$ cat src/rtl/apb_bridge_pkg.sv
// rtl/apb_bridge_pkg.sv - shared state, request/response layouts and widths for the APB side of the bridge
package apb_bridge_pkg;

  localparam int APB_ADDR_W = 32;
  localparam int APB_DATA_W = 32;
  localparam int STRB_W     = APB_DATA_W / 8;
  localparam int REQ_W      = 1 + APB_ADDR_W + APB_DATA_W + STRB_W;
  localparam int RESP_W     = APB_DATA_W + 2;

  typedef enum logic [1:0] {
    IDLE,
    SETUP,
    ACCESS,
    RESP
  } state_t;

  typedef struct packed {
    logic                  write;
    logic [APB_ADDR_W-1:0] addr;
    logic [APB_DATA_W-1:0] wdata;
    logic [STRB_W-1:0]     strb;
  } req_t;

  typedef struct packed {
    logic                  is_write;
    logic                  slverr;
    logic [APB_DATA_W-1:0] rdata;
  } resp_t;

endpackage

$ cat src/rtl/apb_master_ctrl.sv
// rtl/apb_master_ctrl.sv - APB4 master draining the request FIFO and filling the response FIFO, one transfer at a time
// APB_TIMEOUT_EN adds an ACCESS-phase timeout of TIMEOUT_CYCLES cycles that completes the transfer with slverr.
module apb_master_ctrl #(
  parameter int ADDR_W         = 32,
  parameter int DATA_W         = 32,
  parameter int TIMEOUT_CYCLES = 16
) (
  input  logic                          clk,
  input  logic                          rst_n,
  input  logic [ADDR_W+DATA_W+DATA_W/8:0] req_data,
  input  logic                          req_empty,
  output logic                          req_pop,
  output logic [DATA_W+1:0]             resp_data,
  input  logic                          resp_full,
  output logic                          resp_push,
  output logic [ADDR_W-1:0]             paddr,
  output logic                          psel,
  output logic                          penable,
  output logic                          pwrite,
  output logic [DATA_W-1:0]             pwdata,
  output logic [DATA_W/8-1:0]           pstrb,
  input  logic [DATA_W-1:0]             prdata,
  input  logic                          pready,
  input  logic                          pslverr,
  output logic                          busy
);
  import apb_bridge_pkg::*;

  localparam int SW = DATA_W / 8;

  if ((DATA_W % 8) != 0 || TIMEOUT_CYCLES < 1) begin : g_bad_params
    $error("apb_master_ctrl: DATA_W must be a multiple of 8 and TIMEOUT_CYCLES at least 1");
  end

  state_t            state_q, state_d;
  logic              wr_q;
  logic [ADDR_W-1:0] addr_q;
  logic [DATA_W-1:0] wdata_q;
  logic [SW-1:0]     strb_q;
  logic [DATA_W+1:0] resp_q;

  logic              req_wr;
  logic [ADDR_W-1:0] req_addr;
  logic [DATA_W-1:0] req_wdata;
  logic [SW-1:0]     req_strb;
  logic              access_timeout;

  assign req_wr    = req_data[ADDR_W+DATA_W+SW];
  assign req_addr  = req_data[DATA_W+SW +: ADDR_W];
  assign req_wdata = req_data[SW +: DATA_W];
  assign req_strb  = req_data[SW-1:0];

`ifdef APB_TIMEOUT_EN
  localparam int CW = $clog2(TIMEOUT_CYCLES + 1);
  logic [CW-1:0] acc_cnt_q;

  // Counts completed ACCESS cycles without pready; cleared during SETUP so it starts at 0.
  always_ff @(posedge clk or negedge rst_n) begin
    if (!rst_n) begin
      acc_cnt_q <= '0;
    end else if (state_q == SETUP) begin
      acc_cnt_q <= '0;
    end else if (state_q == ACCESS && !pready) begin
      acc_cnt_q <= acc_cnt_q + 1'b1;
    end
  end

  assign access_timeout = (state_q == ACCESS) && !pready &&
                          (acc_cnt_q == CW'(TIMEOUT_CYCLES - 1));
`else
  assign access_timeout = 1'b0;
`endif

  always_ff @(posedge clk or negedge rst_n) begin
    if (!rst_n) begin
      state_q <= IDLE;
    end else begin
      state_q <= state_d;
    end
  end

  always_comb begin
    state_d = state_q;
    case (state_q)
      IDLE:    if (!req_empty) state_d = SETUP;
      SETUP:   state_d = ACCESS;
      ACCESS:  if (pready || access_timeout) state_d = RESP;
      RESP:    if (!resp_full) state_d = IDLE;
      default: state_d = IDLE;
    endcase
  end

  // Reads never carry write data or strobes onto the bus.
  always_ff @(posedge clk or negedge rst_n) begin
    if (!rst_n) begin
      wr_q    <= 1'b0;
      addr_q  <= '0;
      wdata_q <= '0;
      strb_q  <= '0;
    end else if (req_pop) begin
      wr_q    <= req_wr;
      addr_q  <= req_addr;
      wdata_q <= req_wr ? req_wdata : '0;
      strb_q  <= req_wr ? req_strb : '0;
    end
  end

  always_ff @(posedge clk or negedge rst_n) begin
    if (!rst_n) begin
      resp_q <= '0;
    end else if (state_q == ACCESS) begin
      if (pready) begin
        resp_q <= {wr_q, pslverr, (wr_q ? {DATA_W{1'b0}} : prdata)};
      end else if (access_timeout) begin
        resp_q <= {wr_q, 1'b1, {DATA_W{1'b0}}};
      end
    end
  end

  assign req_pop   = (state_q == IDLE) && !req_empty;
  assign resp_push = (state_q == RESP) && !resp_full;
  assign resp_data = resp_q;
  assign psel      = (state_q == SETUP) || (state_q == ACCESS);
  assign penable   = (state_q == ACCESS);
  assign paddr     = addr_q;
  assign pwrite    = wr_q;
  assign pwdata    = wdata_q;
  assign pstrb     = strb_q;
  assign busy      = (state_q != IDLE);

endmodule

$ cat config.mk
export PLATFORM = ihp-sg13g2
export DESIGN_NAME = apb_master_ctrl
export DESIGN_NICKNAME = d
export VERILOG_FILES = /design/src/rtl/apb_bridge_pkg.sv /design/src/rtl/apb_master_ctrl.sv
export SDC_FILE = /design/constraint.sdc
export NUM_CORES = 1
export LEC_CHECK = 0
export CAP_MARGIN = 20
export CELL_PAD_IN_SITES_DETAIL_PLACEMENT = 0
export CELL_PAD_IN_SITES_GLOBAL_PLACEMENT = 1
export CORE_ASPECT_RATIO = 1.1
export CORE_MARGIN = 25
export CORE_UTILIZATION = 53
export CTS_CLUSTER_SIZE = 8
export DETAILED_ROUTE_END_ITERATION = 7
export DONT_BUFFER_PORTS = 1
export PLACE_DENSITY_LB_ADDON = 0.1
export SYNTH_ARGS = -nofsm -noshare
export SYNTH_HDL_FRONTEND = slang
export SYNTH_SLANG_ARGS = --single-unit
$ cat constraint.sdc
create_clock -name clk -period 2.4 [get_ports clk]
set_input_delay 0.12 -clock clk [delete_from_list [all_inputs] [get_ports clk]]
set_output_delay 0.12 -clock clk [all_outputs]
set_load 0.03 [all_outputs]
# After elaboration in Yosys (flattened, before gate mapping)
# Index checks and enable logic that the tools add are counted.
[totals]
reg_bits = 105
elab_cells = 29
output_inout_bits = 108
[op_classes]
n_eq_ne = 6
muxes = 8
reduce_logical = 9
[ops]
columns = ["operator", "n"]
rows = [
  ["$mux 32", 2],
  ["$mux 34", 1],
  ["$pmux 2 s4", 1],
  ["$mux 2", 3],
  ["$eq 2x2->1 const B", 2],
  ["$mux 4", 1],
  ["$ne 2x2->1 const B", 2],
  ["$reduce_and 3->1", 1],
  ["$eq 2x1->1 const B", 1],
  ["$logic_and 1x1->1", 2],
  ["$logic_not 1->1", 2],
  ["$logic_not 2->1", 1],
  ["$ne 2x1->1 const B", 1],
  ["$reduce_and 2->1", 1],
  ["$reduce_bool 2->1", 1],
  ["$logic_or 1x1->1", 1],
]

# Depth between registers and ports, before layout
# Gate-level depths: netlist of the first run.
[logic_depth]
depth_word = 3
ltp_mapped = 4

# Worst setup path before layout of the first run
# No wires, ideal clock.
[synth_timing]
path_type = "register to register"
start = "register state_q[1]"
end = "register addr_q[10], in the netlist paddr[10]"
t_arrival_ps = 717
slack_ps = 1561
path_stages_with_launch = 5
t_required_ps = 2278
period_less_slack_ps = 839
path_buffers = 2
cell_sequence = "dfrbpq_1 nor3_2 buf_8 buf_16 mux2_1"
[synth_via]
elab_chain_cells = 2
[synth_rtl]
columns = ["item", "line", "text"]
rows = [
  ["start: declaration", "apb_master_ctrl.sv:35", "state_t state_q, state_d;"],
  ["start signal: assignment", "apb_master_ctrl.sv:78", "state_q <= state_d;"],
  ["$logic_not 2->1", "apb_master_ctrl.sv:120", "assign req_pop = (state_q == IDLE) && !req_empty;"],
  ["$logic_and 1x1->1", "apb_master_ctrl.sv:120", ""],
  ["via req_pop", "apb_master_ctrl.sv:12", "output logic req_pop,"],
  ["end signal: assignment", "apb_master_ctrl.sv:102", "addr_q <= req_addr;"],
  ["end: declaration", "apb_master_ctrl.sv:37", "logic [ADDR_W-1:0] addr_q;"],
]
# The timed path passes the listed nets, and every way through them passes these cells.
# A chain may end at the register's enable or synchronous reset.

# Worst setup path after layout of the first run
[layout_timing]
start = "register state_q[0]"
end = "output req_pop"
[layout_via]
elab_chain_cells = 2
[layout_rtl]
columns = ["item", "line"]
rows = [
  ["$logic_not 2->1", "apb_master_ctrl.sv:120"],
  ["$logic_and 1x1->1", "apb_master_ctrl.sv:120"],
  ["end: declaration", "apb_master_ctrl.sv:12"],
]
# No other way between the ends.

==> results by group, run 1 <==
Floorplan
  • Starting Density: 54.4%
  • Cell row count: 34
  • Die area: 30700 µm²
  • Die Ht: ~180 µm
  • I/O pins: about 220
  • Die W: around 170 µm
  • Placeable Area: roughly 15000 µm²
  • Well Taps: 0

Setup path
  • Worst path buffer plus inverter count: 2
  • Cell mode on critical path: buf_1
  • Startpoint types: flop
  • Worst endpoint required time: 2280 ps
  • Critical Path Max Stage Delay: about 260 ps
  • WS Path Type: flop to output port
  • Family with the most delay on the worst path: buffers and inverters
  • CP Max Fanout: 7
  • Crit end category: output port
  • Critical Path AT: around 1300 ps
  • CP Cell Sequence: nor3_2 -> buf_1 -> buf_1
  • CP max stage cell: buf_1

Final layout
  • Net count, final: 565
  • Diodes inserted: 0
  • Area delta synth->final: 23.4%
  • Commonest non-fill, non-tap cell in the layout: dlygate4sd3_1
  • Share of cells above drive strength 1: ~5.2%
  • Most frequent cells in the layout: dlygate4sd3_1, dfrbpq_1, mux2_1
  • Post-layout util: 67.1%

Global route
  • GRT overflow: 0
  • Largest net degree at the start of global routing: just over 80
  • Number of global-route vias before repair: between 3000 and 4000
  • First-pass GRT wire length: between 20000 and 30000 µm
  • Antenna violations before repair: 0
  • Overall routing resource usage: roughly 8%

Drt
  • DRC: 0
  • Via count: around 2800
  • DR pass1 iterations: 4
  • WL Metal2: approximately 11000 µm
  • Final ANT Viol Nets: 0
  • Final wirelength: about 19000 µm
  • Iteration-0 DRC count of the detailed router: between 90 and 100
  • DR WL Metal4: around 40 µm
  • Via/cell ratio: 6.08
  • Metal3 WL: a little under 9000 µm
  • DR WL/cell: ~42 µm

Timing
  • Setup_tns: 0 ps
  • Clock Skews: between 2 and 3 ps
  • Fin. max-slew vios: 0
  • Post-layout min period: around 1400 ps
  • Fin crit share: approximately 57%
  • Slew margin rel.: between 80% and 90%
  • Fin. Hold Viols: 0
  • Hold slack: about 21 ps
  • Max-fanout violation count: 1
  • # setup viols final: 0
  • Tightest Pin Transition: between 300 and 400 ps
  • RSZ-0062 raised after global routing: no
  • Final WS setup: 1030 ps
  • Max Clock Freq: approximately 730 MHz

Placement
  • Port Buffer Count: 0
  • DP HPWL: between 10000 and 15000 µm
  • Setup slack at placement: 1060 ps
  • Placer Congestion: slightly below 0.6

Clock network
  • Clock latency on the worst-skew pair: between 300 and 400 ps
  • Clock Sink Count: about 110
  • CTS tree: built
  • Clock slew at reported path FFs: approximately 40 ps
  • Post-CTS Setup Bufs: 0
  • Root Buffer: buf_4
  • CTS resizes: 0
  • Total CTS buffers: 17
  • Clock Path Buffers: 2
  • CTS Hold Buffers Added: between 100 and 150
  • H-tree Lvls: 4

Power and ir drop
  • LEAKAGE: 414 nW
  • Pwr dens: 637 nW/µm²
  • Worst vdd ir: 10.5 mV

Status
  • Status: finished with violations
  • Violated checks: fanout limit

Worst hold path
  • Worst Hold Class: input port to flop

Yosys
  • Count of different cell masters after synthesis: 15
  • Post-synthesis sequential area ratio: approximately three fifths
  • Yosys reg bits: 105
  • Synth Warn #: 1
  • Syn Nets: 413
  • Avg Cell Area, Syn: 27.2 µm²
  • Cell count after synthesis: around 310
  • Mapped cell area: about 8300 µm²

Run
  • Max Cap Violations: 0
[Yosys cell counts, drive strengths merged]
master,number,area share [%]
dfrbpq,105,62
mux2,104,23
and2,37,4.0
nor2b,33,3.6
buf,20,6.8
nand3b,2,0.31
a21o,1,0.15
inv,1,0.065
nor3,1,0.20
or2,1,0.13
xor2,1,0.17
[power breakdown]
| part | switching [mW] | internal (mW) | total, mW |
|---|---|---|---|
| clock network | 0.417 | 0.511 | 0.929 |
| logic | 0.386 | 0.701 | 1.09 |
| registers | 1.10 | 3.42 | 4.52 |
| total | 1.90 | 4.64 | 6.54 |
[stage by stage]
step                      power, mW  instances  cell area (µm²)
final                          6.54        463            10300
after global routing           6.81        463            10300
after CTS                      6.58        433            10000
after detailed placement       5.50        308             7920
after global placement         5.48        308             7920
after floorplan                5.31        306             8320
[worst reg2reg max path: cells and delay by family (launching register included)]
family | cells | stage delay, ps
buffers and inverters | 3 | 640
DFF | 1 | 260
muxes | 1 | 210
and+or+nand+nor | 1 | 110
[cell families (layout without fill, tap and decap cells)]
family	after synthesis	after routing	share of synthesized area [%]
flops	105	105	61.8
simple gates	74	74	8.26
mux	104	104	22.8
xor+xnor	1	1	0.174
buf+inv	21	178	6.82
compound gates	1	1	0.153
[area by class of cell]
cell class	instances	area (µm²)
clock buffers	17	392
clock inverters	7	38.1
fillers	633	5030
inverters	1	5.44
multi-input cells	180	2610
flip-flops and latches	105	5140
repair buffers	153	2080
[routing by layer]
metal	vias to the layer above	GRT usage, %	part of all wire [%]
Metal1	1429	-	-
Metal5	-	0	0
Metal2	1375	20.2	55
Metal4	0	0	0.20
Metal3	12	12.8	45
[state kept, by name (all words and copies together), names as in the netlist]
register	count
state_q	2
pwrite	1
pstrb	4
resp_data	34
pwdata	32
paddr	32
[worst paths after layout]
path / start / endpoint / cells past startpoint / slack (ps)
worst max register to register: state_q[0]$_DFFE_PN0P_ / resp_data[27]$_DFFE_PN0P_ / 5 / 1060
min in group asynchronous: rst_n / state_q[1]$_DFFE_PN0P_ / 2 / 490
worst min register to register: state_q[1]$_DFFE_PN0P_ / state_q[0]$_DFFE_PN0P_ / 1 / 390
worst min-delay path: resp_full / state_q[0]$_DFFE_PN0P_ / 2 / 20
worst max-delay path: state_q[0]$_DFFE_PN0P_ / req_pop / 3 / 1030
max in group asynchronous: rst_n / resp_data[20]$_DFFE_PN0P_ / 5 / 1110
Power figures use the tool's default switching activity.
==> inputs of run 2 (changes only) <==
--- a/config.mk
+++ b/config.mk
@@ -5,12 +5,13 @@
 export SDC_FILE = /design/constraint.sdc
 export NUM_CORES = 1
 export LEC_CHECK = 0
+export ABC_AREA = 1
 export CAP_MARGIN = 20
 export CELL_PAD_IN_SITES_DETAIL_PLACEMENT = 0
 export CELL_PAD_IN_SITES_GLOBAL_PLACEMENT = 1
 export CORE_ASPECT_RATIO = 1.1
 export CORE_MARGIN = 25
-export CORE_UTILIZATION = 53
+export CORE_UTILIZATION = 46
 export CTS_CLUSTER_SIZE = 8
 export DETAILED_ROUTE_END_ITERATION = 7
 export DONT_BUFFER_PORTS = 1
==> constraint.sdc (replaced) <==
create_clock -name clk -period 1.4 [get_ports clk]
set_input_delay 0.07 -clock clk [delete_from_list [all_inputs] [get_ports clk]]
set_output_delay 0.07 -clock clk [all_outputs]
set_load 0.03 [all_outputs]
==> results by group, run 2 <==
Drt
  • DR pass1 iterations: 4
  • Final ANT Viol Nets: 0
  • DR WL/cell: roughly 31 µm
  • DRC: 0
  • Final wirelength: approximately 22000 µm
  • Via count: between 3000 and 4000
  • Via/cell ratio: 5.61
  • Iteration-0 DRC count of the detailed router: ~210

Power and ir drop
  • Combinational share of power: between 10% and 20%
  • Switching power: approximately 3.8 mW
  • Sequential share of power: a little over three fifths
  • Pwr dens: 1080 nW/µm²
  • P_int: around 8.4 mW
  • Worst vdd ir: around 7.8 mV
  • LEAKAGE: 520 nW
  • Clock share of power: a little over a fifth
  • Switching share of power: about 31%

Timing
  • RSZ-0062 raised after global routing: no
  • Fin. max-slew vios: 0
  • Setup_tns: 0 ps
  • # setup viols final: 0
  • Fin. Hold Viols: 0
  • Fin crit share: 88.3%
  • Tightest Pin Transition: between 600 and 700 ps
  • Max Clock Freq: 809 MHz
  • Max-fanout violation count: 5
  • Slew margin rel.: between 70% and 80%
  • Clock Skews: 2.46 ps
  • Post-layout min period: between 1000 and 1500 ps

Status
  • Status: finished with violations
  • Violated checks: fanout limit

Final layout
  • Share of cells above drive strength 1: under 10%
  • Non-filler cells in the finished layout: just under 700
  • Max reg flops: 34
  • Commonest non-fill, non-tap cell in the layout: nand2_1
  • Area delta synth->final: 33.1%
  • Post-layout util: about 63%
  • Most frequent cells in the layout: nand2_1, dlygate4sd3_1, dfrbpq_1
  • Net count, final: roughly 800
  • Diodes inserted: 0
  • Final instance area: between 10000 and 15000 µm²

Setup path
  • Startpoint types: flop
  • Worst endpoint required time: 1330 ps
  • CP max stage cell: dfrbpq_1
  • Critical Path AT: approximately 1200 ps
  • Crit end category: output port
  • Crit path depth: 4
  • Cell mode on critical path: buf_1
  • CP Max Fanout: 8
  • Register-to-Register Path Depth: 5
  • Family with the most delay on the worst path: buffers and inverters
  • Critical Path Max Stage Delay: around 240 ps
  • WS Path Type: flop to output port
  • CP Cell Sequence: nor2_2 -> buf_1 -> buf_1 -> inv_1
  • Worst path buffer plus inverter count: 3

Clock network
  • Post-CTS Setup Bufs: 0
  • Total CTS buffers: 17
  • H-tree Lvls: 4
  • Root Buffer: buf_8
  • Clock Path Buffers: 2
  • CTS tree: built
  • Clock Sink Count: ~110
  • Clock latency on the worst-skew pair: roughly 290 ps
  • Clock slew at reported path FFs: roughly 30 ps

Yosys
  • Commonest cells in the netlist: nand2_1, dfrbpq_1, nand2b_1
  • Yosys reg bits: 105
  • Synth area leader: dfrbpq_1
  • Cell count after synthesis: approximately 540
  • Primary FF master, synth: dfrbpq_1
  • Count of different cell masters after synthesis: 13
  • Area contributors post-synth: dfrbpq_1, nand2_1, nand2b_1, nand3_1, nor2b_1
  • Count leader, synth: nand2_1
  • Mapped cell area: 8500 µm²
  • Synth Warn #: 1
  • Avg Cell Area, Syn: roughly 16 µm²
  • Post-synthesis sequential area ratio: 60.5%
  • Post-synth top area share: approximately 60%
  • Syn Nets: between 600 and 700

Floorplan
  • Cell row count: 37
  • Die W: around 180 µm
  • Starting Density: between 40% and 50%
  • Die Ht: between 150 and 200 µm
  • Placeable Area: 18100 µm²
  • Well Taps: 0
  • I/O pins: 215
  • Die area: about 35000 µm²

Placement
  • Placed Instance Area: 8610 µm²
  • Placer Congestion: 0.582
  • Port Buffer Count: 0
  • Placed Cells incl. Taps: 550
  • DP HPWL: approximately 16000 µm

Global route
  • GRT overflow: 0
  • Overall routing resource usage: under 10%
  • Largest net degree at the start of global routing: 106
  • Antenna violations before repair: 0
  • First-pass GRT wire length: between 30000 and 40000 µm
  • Number of global-route vias before repair: about 4000

Run
  • Max Cap Violations: 0

Worst hold path
  • Worst Hold Class: input port to async pin
-- run 2: cell types whose count changed in the layout (fill, tap and decap cells not counted), sizes merged, moves of 2 or more --
| cell | before | now |
|---|---|---|
| buf | 63 | 71 |
| dlygate4sd3 | 107 | 112 |
| mux2 | 104 | 0 |
| and2 | 37 | 0 |
| nor2 | 0 | 2 |
| nand3 | 0 | 35 |
| nand3b | 2 | 0 |
| nand2b | 0 | 36 |
| inv | 8 | 14 |
| nand2 | 0 | 282 |
-- run 2: worst paths after layout --
kind / start / endpoint / slack, ps
worst max-delay path: state_q[1]$_DFFE_PN0P_ / busy / 160
worst min-delay path: rst_n / resp_data[28]$_DFFE_PN0P_ / 6
worst max register to register: state_q[1]$_DFFE_PN0P_ / paddr[0]$_DFFE_PN0P_ / 200
worst min register to register: pwrite$_DFFE_PN0P_ / pwrite$_DFFE_PN0P_ / 390
max in group asynchronous: rst_n / paddr[2]$_DFFE_PN0P_ / 510
min in group clk: req_empty / pwdata[20]$_DFFE_PN0P_ / 20
-- run 2: final cells by class --
class / instances / area (µm²)
Clock inverter: 7 / 38.1
Multi-Input combinational cell: 391 / 3050
Timing Repair Buffer: 166 / 2300
Fill cell: 879 / 6740
Inverter: 7 / 38.1
Sequential cell: 105 / 5140
Clock buffer: 17 / 749
-- run 2: what timing repair did --
item | 4_1_cts | 5_1_grt
hold endpoints to repair | 204 | 18
gates resized for setup | 0 | 1
endpoints found under the setup margin | 0 | 1
hold buffers | 109 | 4
-- run 2: kinds of logic (layout without fill, tap and decap cells) --
family | count (synthesis) | count (layout) | share of synthesized area (%)
flip-flops | 105 | 105 | 60.5
AO/OA/AOI/OAI | 1 | 1 | 0.107
XOR/XNOR | 1 | 1 | 0.171
buffers and inverters | 41 | 197 | 3.69
AND/OR/NAND/NOR | 389 | 389 | 35.5
-- run 2: power by group through the flow --
| stage | clock network (mW) | logic [mW] | registers (mW) |
|---|---|---|---|
| global route | 2.72 | 2.18 | 7.85 |
| finish | 2.58 | 1.91 | 7.69 |
| CTS | 2.63 | 1.86 | 7.76 |
| global placement | 0 | 1.58 | 7.78 |
| detailed placement | 0 | 1.63 | 7.78 |
| floorplan | 0 | 1.27 | 7.36 |
-- run 2: routing by layer --
| layer | vias to the layer above | wire length (µm) | GRT usage, % |
|---|---|---|---|
| Metal5 | - | 0 | 0 |
| Metal4 | 0 | 278 | 0 |
| Metal3 | 46 | 9690 | 12.7 |
| Metal2 | 1805 | 11700 | 21.2 |
| Metal1 | 2034 | - | - |
-- run 2: through the flow --
stage	hold slack, ps	power [mW]	setup slack (ps)
4_1_cts	-89.5	12.3	4.19
5_1_grt	8.12	12.7	79.9
6_report	6.12	12.2	163
3_5_place_dp	175	9.41	313
3_3_place_gp	172	9.36	329
2_1_floorplan	167	8.63	517
==> inputs of run 3 (changes only) <==
--- a/config.mk
+++ b/config.mk
@@ -9,7 +9,7 @@
 export CAP_MARGIN = 20
 export CELL_PAD_IN_SITES_DETAIL_PLACEMENT = 0
 export CELL_PAD_IN_SITES_GLOBAL_PLACEMENT = 1
-export CORE_ASPECT_RATIO = 1.1
+export CORE_ASPECT_RATIO = 0.5
 export CORE_MARGIN = 25
 export CORE_UTILIZATION = 46
 export CTS_CLUSTER_SIZE = 8
==> results by group, run 3 (same netlist as run 2, synthesis figures left out) <==
Clock network
  • H-tree Lvls: 4
  • Total CTS buffers: 17
  • Clock latency on the worst-skew pair: 290 ps
  • Clock Sink Count: approximately 110
  • Root Buffer: buf_8
  • Clock Path Buffers: 2
  • CTS tree: built
  • CTS resizes: 0
  • Clock slew at reported path FFs: roughly 30 ps

Timing
  • Max-fanout violation count: 4
  • Max Clock Freq: between 700 and 800 MHz
  • Fin. Hold Viols: 53
  • Clock Skews: 5.12 ps
  • Setup_tns: 0 ps
  • Post-layout min period: between 1000 and 1500 ps
  • Tightest Pin Transition: approximately 700 ps
  • Fin crit share: between 90% and 100%
  • Fin. max-slew vios: 0
  • Slew margin rel.: a little under three quarters
  • Hold slack: -93.4 ps
  • # setup viols final: 0
  • RSZ-0062 raised after global routing: no

Final layout
  • Area delta synth->final: 31.8%
  • Diodes inserted: 0
  • Final instance area: about 11000 µm²
  • Net count, final: roughly 790
  • Share of cells above drive strength 1: under 10%
  • Fill count: about 900
  • Most frequent cells in the layout: nand2_1, dlygate4sd3_1, dfrbpq_1
  • Commonest non-fill, non-tap cell in the layout: nand2_1
  • Max reg flops: 34

Status
  • Violated checks: hold timing, fanout limit
  • Status: finished with violations

Floorplan
  • Die area: roughly 35000 µm²
  • Die Ht: ~150 µm
  • Cell row count: 25
  • I/O pins: ~220
  • Starting Density: between 40% and 50%
  • Die W: 242 µm
  • Well Taps: 0
  • Placeable Area: 18100 µm²

Placement
  • Port Buffer Count: 0
  • DP HPWL: ~16000 µm
  • Placed Instance Area: 8560 µm²
  • Placer Congestion: 0.561

Power and ir drop
  • Pwr dens: between 1000 and 1500 nW/µm²
  • LEAKAGE: approximately 520 nW
  • Worst vdd ir: ~19 mV

Drt
  • Via count: 3936
  • Final wirelength: 22000 µm
  • DR WL/cell: 32.0 µm
  • Via/cell ratio: about 5.7
  • Metal3 WL: between 8000 and 9000 µm
  • Final ANT Viol Nets: 0
  • DRC: 0
  • WL Metal2: about 13000 µm
  • DR pass1 iterations: 4
  • Iteration-0 DRC count of the detailed router: between 200 and 250
  • DR WL Metal4: between 500 and 600 µm

Setup path
  • CP Max Fanout: 8
  • Startpoint types: flop
  • Critical Path Max Stage Delay: 240 ps
  • WS Path Type: flop to output port
  • Cell mode on critical path: buf_1
  • Critical Path AT: 1210 ps
  • Crit end category: output port
  • CP max stage cell: dfrbpq_1
  • Worst endpoint required time: about 1300 ps
  • CP Cell Sequence: nor2_2 -> buf_1 -> buf_1 -> inv_1

Global route
  • Number of global-route vias before repair: a little over 4000
  • Largest net degree at the start of global routing: 106
  • Antenna violations before repair: 0
  • GRT overflow: 0
  • First-pass GRT wire length: between 30000 and 40000 µm
  • Overall routing resource usage: between 8 and 9%

Run
  • Max Cap Violations: 0

Worst hold path
  • Worst Hold Class: input port to async pin
run 3: cell count changes in the layout (fill, tap and decap cells not counted), sizes merged:
cell / change
buf: -3
dlygate4sd3: -1
run 3: path summary, 6_finish.rpt:
check                                       startpoint                        end  slack [ps]  depth (start not counted)
worst min-delay path                             rst_n      paddr[20]$_DFFE_PN0P_         -90                          0
worst max register to register  state_q[0]$_DFFE_PN0P_  resp_data[23]$_DFFE_PN0P_         290                          6
min in group clk                                pready  resp_data[33]$_DFFE_PN0P_          10                          4
worst min register to register  state_q[0]$_DFFE_PN0P_     state_q[1]$_DFFE_PN0P_         380                          2
worst max-delay path            state_q[1]$_DFFE_PN0P_                       busy         120                          4
max in group asynchronous                        rst_n   resp_data[0]$_DFFE_PN0P_         470                          1
run 3: report_power, final:
part	total [mW]	switching (mW)	internal (mW)
sequential	7.72	1.85	5.87
clock	2.58	0.860	1.72
combinational	1.85	1.05	0.800
total	12.1	3.76	8.39
run 3: metal layers:
metal / share of wire [%] / up-vias / global-route usage (%)
Metal3: 40 / 87 / 11.5
Metal1: - / 2024 / -
Metal4: 2.4 / 0 / 0.111
Metal2: 57 / 1825 / 21.9
Metal5: 0 / - / 0
run 3: through the flow:
step / power [mW] / setup WS [ps] / hold WS (ps) / std cells / utilization, %
floorplan: 8.63 / 517 / 167 / 537 / -
global placement: 9.35 / 341 / 180 / 548 / 47.3
detailed placement: 9.37 / 296 / 184 / 548 / 47.3
CTS: 12.2 / 124 / -106 / 679 / 61.3
global route: 12.7 / 2.27 / 3.12 / 689 / 61.9
finish: 12.1 / 116 / -93.4 / 689 / 61.9
run 3: critical path, delay by kind of cell (launching register included):
kind | cells | cell delay (ps)
simple gates | 1 | 150
flops | 1 | 240
buf+inv | 3 | 530
run 3: final cells by class:
class | instances | area (µm²) | share of cell area (%)
clock buffer | 17 | 749 | 6.69
sequential | 105 | 5140 | 45.9
clock inverter | 7 | 38.1 | 0.340
timing repair buffer | 162 | 2190 | 19.6
inverter | 7 | 38.1 | 0.340
multi-input combinational | 391 | 3040 | 27.2
run 3: what timing repair did:
item                      4_1_cts  5_1_grt
hold buffers                  107        4
hold endpoints to repair      159       26
setup buffers                   0        0
